File: config.mk
export PLATFORM = ihp-sg13g2
export DESIGN_NAME = agu_seq
export DESIGN_NICKNAME = d
export VERILOG_FILES = /design/src/rtl/agu_seq.sv
export SDC_FILE = /design/constraint.sdc
export NUM_CORES = 1
export LEC_CHECK = 0
export ABC_AREA = 1
export BUFFER_PORTS_ARGS = -buffer_cell sg13g2_buf_4
export CAP_MARGIN = 5
export CORE_MARGIN = 20
export CORE_UTILIZATION = 50
export CTS_CLUSTER_DIAMETER = 150
export DETAILED_ROUTE_END_ITERATION = 16
export HOLD_SLACK_MARGIN = 0.06
export PLACE_DENSITY = 0.92
export SETUP_SLACK_MARGIN = 0.02
export SLEW_MARGIN = 30
export SYNTH_ARGS = -nofsm -noshare
export SYNTH_HDL_FRONTEND = slang
export SYNTH_SLANG_ARGS = --single-unit
File: constraint.sdc
create_clock -name clk -period 3.68 [get_ports clk]
set_input_delay 0.368 -clock clk [delete_from_list [all_inputs] [get_ports clk]]
set_output_delay 0.368 -clock clk [all_outputs]
set_load 0.005 [all_outputs]
File: src/rtl/agu_seq.sv
// agu_seq: job sequencer that clears an agu, steps it under valid/ready back-pressure
// and emits base-offset addresses framed with last/done.
module agu_seq #(
  parameter int BWADDR   = 21,
  parameter int BWLENGTH = 8,
  parameter int BWREP    = 8
) (
  input  logic                clk,
  input  logic                rst_n,
  input  logic                start,
  input  logic                abort,
  input  logic [BWADDR-1:0]   cfg_base,
  input  logic [BWLENGTH-1:0] cfg_l0,
  input  logic [BWLENGTH-1:0] cfg_l1,
  input  logic [BWLENGTH-1:0] cfg_l2,
  input  logic [BWADDR-1:0]   cfg_j0,
  input  logic [BWADDR-1:0]   cfg_j1,
  input  logic [BWADDR-1:0]   cfg_j2,
  input  logic [BWADDR-1:0]   cfg_j3,
  input  logic [BWREP-1:0]    cfg_n3,
  output logic                busy,
  output logic                done,
  output logic                out_valid,
  input  logic                out_ready,
  output logic [BWADDR-1:0]   out_addr,
  output logic                out_last,
  output logic                agu_clr,
  output logic                agu_step,
  output logic [BWLENGTH-1:0] agu_l0,
  output logic [BWLENGTH-1:0] agu_l1,
  output logic [BWLENGTH-1:0] agu_l2,
  output logic [BWADDR-1:0]   agu_j0,
  output logic [BWADDR-1:0]   agu_j1,
  output logic [BWADDR-1:0]   agu_j2,
  output logic [BWADDR-1:0]   agu_j3,
  input  logic [BWADDR-1:0]   agu_addr,
  input  logic                agu_z0,
  input  logic                agu_z1,
  input  logic                agu_z2
);
  typedef enum logic [1:0] {IDLE, CLR, RUN, DRAIN} state_t;
  state_t r_state, w_next;
  logic [BWADDR-1:0]   r_base;
  logic [BWREP-1:0]    r_rem;
  logic                w_wrap, w_hs, w_end;
  assign busy     = r_state != IDLE;
  assign agu_clr  = r_state == CLR;
  assign agu_step = r_state == RUN && !abort && (!out_valid || out_ready);
  assign w_wrap   = agu_z0 & agu_z1 & agu_z2;
  assign w_hs     = out_valid & out_ready;
  assign w_end    = w_wrap && r_rem == '0;
  always_comb begin
    w_next = r_state;
    case (r_state)
      IDLE:    w_next = start ? CLR : IDLE;
      CLR:     w_next = RUN;
      RUN:     w_next = (agu_step && w_end) ? DRAIN : RUN;
      DRAIN:   w_next = w_hs ? IDLE : DRAIN;
      default: w_next = IDLE;
    endcase
    if (abort) w_next = IDLE;
  end
  always_ff @(posedge clk or negedge rst_n)
    if (!rst_n) r_state <= IDLE;
    else r_state <= w_next;
  // Abort wins over start and over a handshake in flight; the dropped beat is never retried.
  always_ff @(posedge clk or negedge rst_n)
    if (!rst_n) begin
      done      <= 1'b0;
      out_valid <= 1'b0;
      out_last  <= 1'b0;
      out_addr  <= '0;
      r_base    <= '0;
      r_rem     <= '0;
      agu_l0    <= '0;
      agu_l1    <= '0;
      agu_l2    <= '0;
      agu_j0    <= '0;
      agu_j1    <= '0;
      agu_j2    <= '0;
      agu_j3    <= '0;
    end else begin
      done <= 1'b0;
      if (abort) begin
        out_valid <= 1'b0;
        out_last  <= 1'b0;
      end else if (r_state == IDLE && start) begin
        r_base <= cfg_base;
        r_rem  <= cfg_n3;
        agu_l0 <= cfg_l0;
        agu_l1 <= cfg_l1;
        agu_l2 <= cfg_l2;
        agu_j0 <= cfg_j0;
        agu_j1 <= cfg_j1;
        agu_j2 <= cfg_j2;
        agu_j3 <= cfg_j3;
      end else if (agu_step) begin
        out_valid <= 1'b1;
        out_addr  <= r_base + agu_addr;
        out_last  <= w_end;
        if (w_wrap && !w_end) r_rem <= r_rem - BWREP'(1);
      end else if (r_state == DRAIN && w_hs) begin
        out_valid <= 1'b0;
        out_last  <= 1'b0;
        done      <= 1'b1;
      end
    end
endmodule

After elaboration in Yosys (flattened, before gate mapping) --
Cells that the tools add are included.
Storage, ports and cells: flip-flop bits (word level) 163, input port bits 166, output and inout bits 135, word-level logic and storage cells 65
Cells by class: add/sub/neg operators 2, eq/ne operators 4, mux-type cells 19, bitwise logic cells 5, reduce and logical (&&, ||, !) cells 21
Operators with widths (count):
- 2-to-1 mux 8 bit | 3
- adder 21 bit | 1
- 2-to-1 mux 1 bit | 13
- zero test 8 bit | 1
- case mux 2 bit (4 select lines) | 1
- subtractor 8 x 1 -> 8 bit (second input constant) | 1
- logical AND 1 bit | 7
- AND reduction 3 bit | 2
- nonzero test 2 bit | 3
- equality test 2 bit (second input constant) | 2
- 2-to-1 mux 2 bit | 2
- AND reduction 2 bit | 2
- AND 1 bit | 3
- zero test 1 bit | 3
- nonzero test 3 bit | 1
- equality test 2 x 1 -> 1 bit (second input constant) | 1
- zero test 2 bit | 1
- inequality test 2 bit (second input constant) | 1
- NOT 1 bit | 2
- logical OR 1 bit | 1

Logic depth before layout (Yosys ltp) --
Gate-level depths: netlist (run 1).
depth in word-level cells 8, gate-level depth with buffers 23, gate-level depth less buffers 23

Worst setup path before layout (run 1) --
No wires, ideal clock.
path kind input port to flip-flop, start point input port agu_addr[0], end point register out_addr[20], library setup time 0.119 ns, data arrival time 1.714 ns, required time 3.561 ns, slack 1.847 ns, cell stages on the path 23, buffers on the path 0, cell sequence nand2_2 > o21ai_1 > nand2_2 > nand3_1 > nand3_1 > nand2_2 > nand3_1 > nand2_2 > nand3_1 > nand2_2 > nand2_2 > nand2_2 > nand2_2 > nand2_2 > nand2_2 > nand2_2 > nand2_2 > nand2_2 > nand3_1 > nand2_1 > nand2_2 > nand3_1 > nand2_1
On the way: cells in the longest elaborated chain, start to end 1
Ends and longest elaborated chain:
- from (decl) | line 36 | input logic [BWADDR-1:0] agu_addr,
- adder 21 bit | line 99 | out_addr <= r_base + agu_addr;
- to (signal assigned) | line 99
- to (decl) | line 25 | output logic [BWADDR-1:0] out_addr,
No other way between the ends. A chain may end at the register's enable or synchronous reset.

Worst setup path in the final report (run 1) --
start point register r_base[0], end point register out_addr[20]
On the way: cells in the longest elaborated chain, start to end 1
Ends and longest elaborated chain:
- from (decl) | line 43 | logic [BWADDR-1:0] r_base;
- from (signal assigned) | line 88 | r_base <= cfg_base;
- adder 21 bit | line 99
No other way between the ends.

==> summary.md, run 1 <==
| Metric | Value |
|---|---|
| Status | `finished with violations` |
| Failing checks | `fanout limit` |
| Slack of the critical path | `about 1700 ps` |
| Max-fanout violation count | `1` |
| Finish-stage setup viols | `0` |
| CP cell instances | `nand2_2, o21ai_1, nand2_2, nand3_1, nand3_1, nand2_2, nand3_1, nand2_2, nand3_1, nand2_2, nand2_2, nand2_2, nand2_2, nand2_2, nand2_2, nand2_2, nand2_2, nand2_2, nand3_1, nand2_1, nand2_2, nand3_1, nand2_1` |
| Synthesized area | `between 10000 and 15000 µm²` |
| Clock Latency Late Sink | `about 370 ps` |
| Worst Clk Skew | `4.974 ps` |
| Critical path peak fanout | `3` |
| Worst r2r path cells | `23` |
| Slowest-stage cell, CP | `dfrbpq_1` |
| Via Count | `5700` |
| Crit path depth | `23` |
| Cell with the most instances on the worst path | `nand2_2` |
| WHS Endpoint | `r_state[0]` |
| Area Overhead vs Synth | `46.78%` |
| Avg Cell Area, Syn | `20.79 µm²` |
| Vias in the first global route | `6198` |
| Max clock buf depth | `3` |
| # fillers | `923` |
| Tap Count | `0` |
| Antenna Nets Post-Route | `0` |
| Crit path DAT | `2210 ps` |
| Gr usage total | `10.54%` |
| Synthesis-stage register bit count | `163` |
| Layout Nets | `between 1000 and 1500` |
| Length of the first detailed-routing pass in iterations | `4` |
| Yosys cell types | `23` |
| CP Buf/Inv Count | `0` |
| Antenna cells | `0` |
| DRC | `0` |
| Synth area leaders | `dfrbpq_1 61%, mux2_1 16%, a21oi_1 3.8%` |
| Final Cycle Share | `a little over half` |
| CTS H-Tree Depth | `5` |
| CTS tree | `built` |
| Setup tns final | `0 ps` |
| RSZ-0062 raised after global routing | `false` |
| Largest area contributor in the netlist | `dfrbpq_1` |
| Worst IR Drop VDD | `3200 µV` |
| Share of cells above drive strength 1 | `38.24%` |
| Sequential area share after synthesis | `61.25%` |
| Post-CTS setup buffers | `0` |
| Die area | `a little over 40000 µm²` |
| Worst setup EP type | `register` |
| Cell area after layout | `~19000 µm²` |
| Row count | `42` |
| Total CTS buffers | `49` |
| Setup slack, reg-to-reg | `about 1700 ps` |
| Avg WL per Cell | `31.75 µm` |
| Slowest cell delay on critical path | `220 ps` |
| Worst setup SP type | `register` |
| Worst endpoint required time | `3930 ps` |
| Overflow after GRT | `0` |
| Gp weighted congestion | `~0.63` |
| Port bufs | `300` |
| Routed WL | `approximately 32000 µm` |
| Final-report hold violation count | `0` |
| Reg2reg end | `out_addr[20]` |
| LEAKAGE | `around 620 nW` |
| Dpl ws | `1519 ps` |
| Cell family with most CP delay | `simple AND/OR/NAND/NOR gates` |
| Final Slew Violations | `0` |
| Initial antenna violation count | `0` |
| Placement Cell Area | `17610 µm²` |
| Yosys warns | `1` |
| Die extent in y | `roughly 200 µm` |
| Synth Instances | `between 600 and 700` |
| Min cycle time layout | `1955 ps` |
| Hold Buf Count CTS | `0` |
| Headroom to the max-slew limit | `90.31%` |
| Core Area | `25600 µm²` |
| Top-area cell type share of the netlist area | `61.25%` |
| Starting Density | `between 50% and 60%` |
| Fmax | `511.5 MHz` |
| First-pass GRT wire length | `approximately 47000 µm` |
| PwrDens | `323.9 nW/µm²` |
| Detail Placement HPWL | `25500 µm` |
| Clock sink total | `approximately 160` |
| Hold_sp | `abort` |
| Commonest non-fill, non-tap cell in the layout | `buf_4` |
| Most frequent cells in the layout | `300 x buf_4, 163 x dfrbpq_1, 115 x mux2_1` |
| Worst-path clk slew | `roughly 30 ps` |
| Worst r2r src | `r_base[0]` |
| Vias per cell | `around 5.6` |
| WHS Path Cells | `2` |
| Mapped Nets | `793` |
| Cts repair resizes | `0` |
| Hold/Removal Path Class | `in2reg` |
| Die W | `201.5 µm` |
| Least-Margin Pin Slew | `about 240 ps` |
| DRT iter0 DRCs | `approximately 250` |
| Largest net degree at the start of global routing | `17` |
| Worst Setup Path Type | `reg2reg` |
| Ports | `301` |
| Max cap viols | `0` |
| CTS root buffer | `buf_8` |
## per-layer routing
layer   up-vias  track usage [%]  routed length [µm]
Metal4        6          0.04413                 482
Metal3      102            17.08               14300
Metal5        -                0                  17
Metal2     2620            25.99               17330
Metal1     2972                -                   -
## through the flow
step / hold WS, ps / total power, mW / std cells / utilization (%)
after floorplan: 267.7 / 3.570 / 627 / -
after global placement: 281.9 / 4.283 / 960 / 68.79
after detailed placement: 294.0 / 4.320 / 960 / 68.79
after CTS: 128.1 / 6.222 / 1012 / 74.73
after global routing: 123.2 / 6.419 / 1012 / 74.73
final: 148.3 / 6.198 / 1012 / 74.73
## worst max-delay path by stage
stage / start / endpoint / slack (ps)
after floorplan: agu_addr[0] / out_addr[20] / 1850
after global placement: agu_addr[0] / out_addr[20] / 1580
after detailed placement: agu_addr[0] / out_addr[20] / 1520
after CTS: r_base[0] / out_addr[20] / 1710
after global routing: r_base[0] / out_addr[20] / 1470
final: r_base[0] / out_addr[20] / 1730
## worst register-to-register path: stages (launching register included)
cell and delay [ps]:
dfrbpq_1 220, nand2_2 100, o21ai_1 170, nand2_2 80, nand3_1 60, nand3_1 120
nand2_2 50, nand3_1 160, nand2_2 60, nand3_1 90, nand2_2 60, nand2_2 50
nand2_2 40, nand2_2 50, nand2_2 50, nand2_2 60, nand2_2 50, nand2_2 50
nand2_2 40, nand3_1 100, nand2_1 60, nand2_2 40, nand3_1 40, nand2_1 50
## power by group
part / switching (mW) / internal, mW
logic: 0.437 / 0.719
clock network: 0.597 / 1.29
registers: 0.193 / 2.96
total: 1.23 / 4.97
## flip-flops by register name, indices dropped and copies added, names as in the netlist
signal / count
agu_j0: 21
agu_j1: 21
agu_j2: 21
agu_j3: 21
out_addr: 21
r_base: 21
agu_l0: 8
agu_l1: 8
agu_l2: 8
r_rem: 8
r_state: 2
done: 1
out_last: 1
out_valid: 1
## final cells by class
| cell class | instances | area [µm²] | share of cell area, % |
|---|---|---|---|
| clock buffers | 49 | 1504 | 7.861 |
| clock inverters | 3 | 16.33 | 0.08534 |
| inverters | 50 | 293.9 | 1.536 |
| multi-input cells | 391 | 4574 | 23.90 |
| flip-flops and latches | 163 | 7985 | 41.73 |
| repair buffers | 356 | 4761 | 24.88 |
## kinds of logic after synthesis
family | after synthesis | synth area share, %
AO/OA/AOI/OAI | 71 | 4.996
XOR/XNOR | 22 | 2.450
AND/OR/NAND/NOR | 183 | 11.64
multiplexers | 115 | 16.01
buffers and inverters | 73 | 3.660
flip-flops | 163 | 61.25
## cell usage after synthesis
cell type and number:
inv_1 44, nand2b_2 2, nand2b_1 15, a22oi_1 2, mux2_1 115, and2_1 1
a21o_1 1, buf_1 22, buf_8 1, xnor2_1 10, nor3_1 2, nand2_1 59
a21oi_1 55, nor2b_1 3, o21ai_1 13, nor2_2 3, nand3_1 15, dfrbpq_1 163
nor2_1 56, nand2_2 27, xor2_1 12, inv_2 3, inv_4 3
(Power assumes the default switching activity.)
==> inputs of run 2 (changes only) <==
clock period = 1.9 ns   (was 3.68 ns; I/O delays follow)
==> run 2 against run 1 <==
  * The flow still finishes with violations (fanout limit)
  * Register-to-register slack worse by 1700 ps
  * Maximum frequency is 3.1% higher
  * Die area stayed put
  * Critical endpoint unchanged
==> summary.md, run 2 (same netlist as run 1, synthesis figures left out) <==
| Metric | Value |
|---|---|
| Metal2 WL | `22890 µm (+32%)` |
| Routed WL | `41410 µm (+29%)` |
| Failing checks | `fanout limit` |
| Length of the first detailed-routing pass in iterations | `5 (+1)` |
| LEAKAGE | `528.8 nW (-15%)` |
| Area Overhead vs Synth | `66.39%` |
| Die area | `40590 µm² (unchanged)` |
| Worst setup EP type | `register` |
| Via Count | `6876 (+21%)` |
| Worst setup SP type | `register` |
| Metal4 wire length | `1843 µm (+280%)` |
| Worst-path clk slew | `30 ps (about the same)` |
| Gp weighted congestion | `0.6372 (+1.3%)` |
| Critical path peak fanout | `2 (-1)` |
| Antenna Nets Post-Route | `0 (unchanged)` |
| Cell with the most instances on the worst path | `nand2_2` |
| Commonest non-fill, non-tap cell in the layout | `buf_4` |
| Slowest cell delay on critical path | `190 ps (-30 ps)` |
| Ports | `301 (unchanged)` |
| Worst Clk Skew | `9.684 ps (+4.710 ps)` |
| Port bufs | `300 (unchanged)` |
| Worst Setup Path Type | `reg2reg` |
| Vias per cell | `5.803 (+3.0%)` |
| RSZ-0062 raised after global routing | `true` |
| Routed wl Metal3 | `16680 µm (+17%)` |
| Clock sink total | `163 (unchanged)` |
| Initial antenna violation count | `0 (unchanged)` |
| CTS H-Tree Depth | `5 (unchanged)` |
| Max cap viols | `0 (unchanged)` |
| Row count | `42 (unchanged)` |
| CP Buf/Inv Count | `1 (+1)` |
| CTS tree | `built` |
| Least-Margin Pin Slew | `262.6 ps (+19.63 ps)` |
| Hold WS | `119.2 ps (-29.09 ps)` |
| Core Area | `25600 µm² (unchanged)` |
| Worst endpoint required time | `2150 ps (-1780 ps)` |
| Clock Latency Late Sink | `370 ps (about the same)` |
| DRT iter0 DRCs | `381 (+54%)` |
| Setup tns final | `0 ps (unchanged)` |
| Die W | `201.5 µm (unchanged)` |
| Tap Count | `0 (unchanged)` |
| Die extent in y | `201.5 µm (unchanged)` |
| Min cycle time layout | `1897 ps (-58.09 ps)` |
| Largest net degree at the start of global routing | `17 (unchanged)` |
| Final Cycle Share | `99.83% (+47 points)` |
| Crit path DAT | `2140 ps (-70 ps)` |
| Status | `finished with violations` |
| Starting Density | `50.91% (unchanged)` |
| Headroom to the max-slew limit | `89.53% (-0.78 points)` |
| DRC | `0 (unchanged)` |
| Avg WL per Cell | `34.95 µm (+10%)` |
| First-pass GRT wire length | `59460 µm (+27%)` |
| Layout Nets | `1350 (+15%)` |
| DP Cell Count | `971 (+1.1%)` |
| Detail Placement HPWL | `25720 µm (+0.84%)` |
| CP cell instances | `nand2_2, o21ai_1, nand2_2, nand3_1, nand3_1, nand2_2, nand3_1, buf_4, nand2_2, nand3_1, nand2_2, nand2_2, nand2_2, nand2_2, nand2_2, nand2_2, nand2_2, nand2_2, nand2_2, nand3_1, nand2_1, nand2_2, nand3_1, nand2_1` |
| Gr usage total | `13.46% (+2.9 points)` |
| Total CTS buffers | `49 (unchanged)` |
| Worst IR Drop VDD | `6361 µV (+99%)` |
| Slowest-stage cell, CP | `dfrbpq_2` |
| Max layer used | `Metal4` |
| Final cell count without fillers | `1185 (+17%)` |
| Overflow after GRT | `0 (unchanged)` |
| Max-fanout violation count | `1 (unchanged)` |
| Fmax | `527.2 MHz (+3.1%)` |
| Antenna cells | `0 (unchanged)` |
| Final Slew Violations | `0 (unchanged)` |
| Final-report hold violation count | `0 (unchanged)` |
| Vias in the first global route | `7190 (+16%)` |
| Hold/Removal Path Class | `in2reg` |
| CTS root buffer | `buf_8` |
| Most frequent cells in the layout | `301 x buf_4, 162 x dfrbpq_1, 139 x dlygate4sd3_1` |
| Max clock buf depth | `3 (unchanged)` |
| PwrDens | `576.4 nW/µm² (+78%)` |
| Finish-stage setup viols | `0 (unchanged)` |
| Share of cells above drive strength 1 | `33.59% (-4.7 points)` |
| Cell family with most CP delay | `simple AND/OR/NAND/NOR gates` |
## run 2: cell types whose count changed in the layout (fill, tap and decap cells not counted), sizes merged
cell and delta:
buf +34, dlygate4sd3 +139
## run 2: layout make-up
| type | instances | area, µm² |
|---|---|---|
| sequential | 163 | 7987 |
| timing repair buffer | 529 | 7316 |
| multi-input combinational | 391 | 4574 |
| fill | 722 | 3914 |
| clock buffer | 49 | 1504 |
| inverter | 50 | 293.9 |
| clock inverter | 3 | 16.33 |
## run 2: what timing repair did
item / CTS / global route
setup buffers: 13 / 10
gates resized for setup: 0 / 5
pin swaps: 0 / 5
endpoints found under the hold margin: 140 / 0
hold buffers: 139 / 0
setup endpoints to repair: 2 / 9
## run 2: worst min-delay path: cells and delay by family
kind / cells / cell delay, ps
AO/OA/AOI/OAI: 2 / 110
buffers and inverters: 1 / 60
AND/OR/NAND/NOR: 2 / 90
## run 2: power breakdown
part / total, mW / switching (mW) / internal (mW)
clock: 3.74 / 1.24 / 2.50
combinational: 2.60 / 0.998 / 1.60
sequential: 6.16 / 0.425 / 5.74
total: 12.5 / 2.66 / 9.84
## run 2: per-layer routing
metal	vias to the layer above	GRT usage [%]
Metal1	3320	-
Metal2	3304	35.70
Metal3	252	19.26
Metal4	0	0.7833
Metal5	-	0
## run 2: path summary, 6_finish.rpt
path | startpoint | end | slack (ps) | depth (start not counted)
worst max-delay path | r_base[0] | out_addr[20] | 3 | 24
worst min-delay path | cfg_n3[7] | r_rem[7] | 120 | 5
worst max register to register | r_base[0] | out_addr[20] | 3 | 24
worst min register to register | r_rem[2] | r_rem[2] | 290 | 2
max in group asynchronous | rst_n | agu_j0[3] | 1160 | 4
min in group asynchronous | rst_n | agu_j0[20] | 210 | 2
## run 2: through the flow
step | cell area (µm²) | power (mW) | utilization, % | worst slack (ps)
after floorplan | 13040 | 6.914 | - | 221.8
after global placement | 17720 | 8.305 | 69.20 | 26.51
after detailed placement | 17720 | 8.385 | 69.20 | -12.62
after CTS | 21600 | 12.26 | 84.37 | 25.85
after global routing | 21690 | 12.92 | 84.72 | -172.6
final | 21690 | 12.50 | 84.72 | 3.156
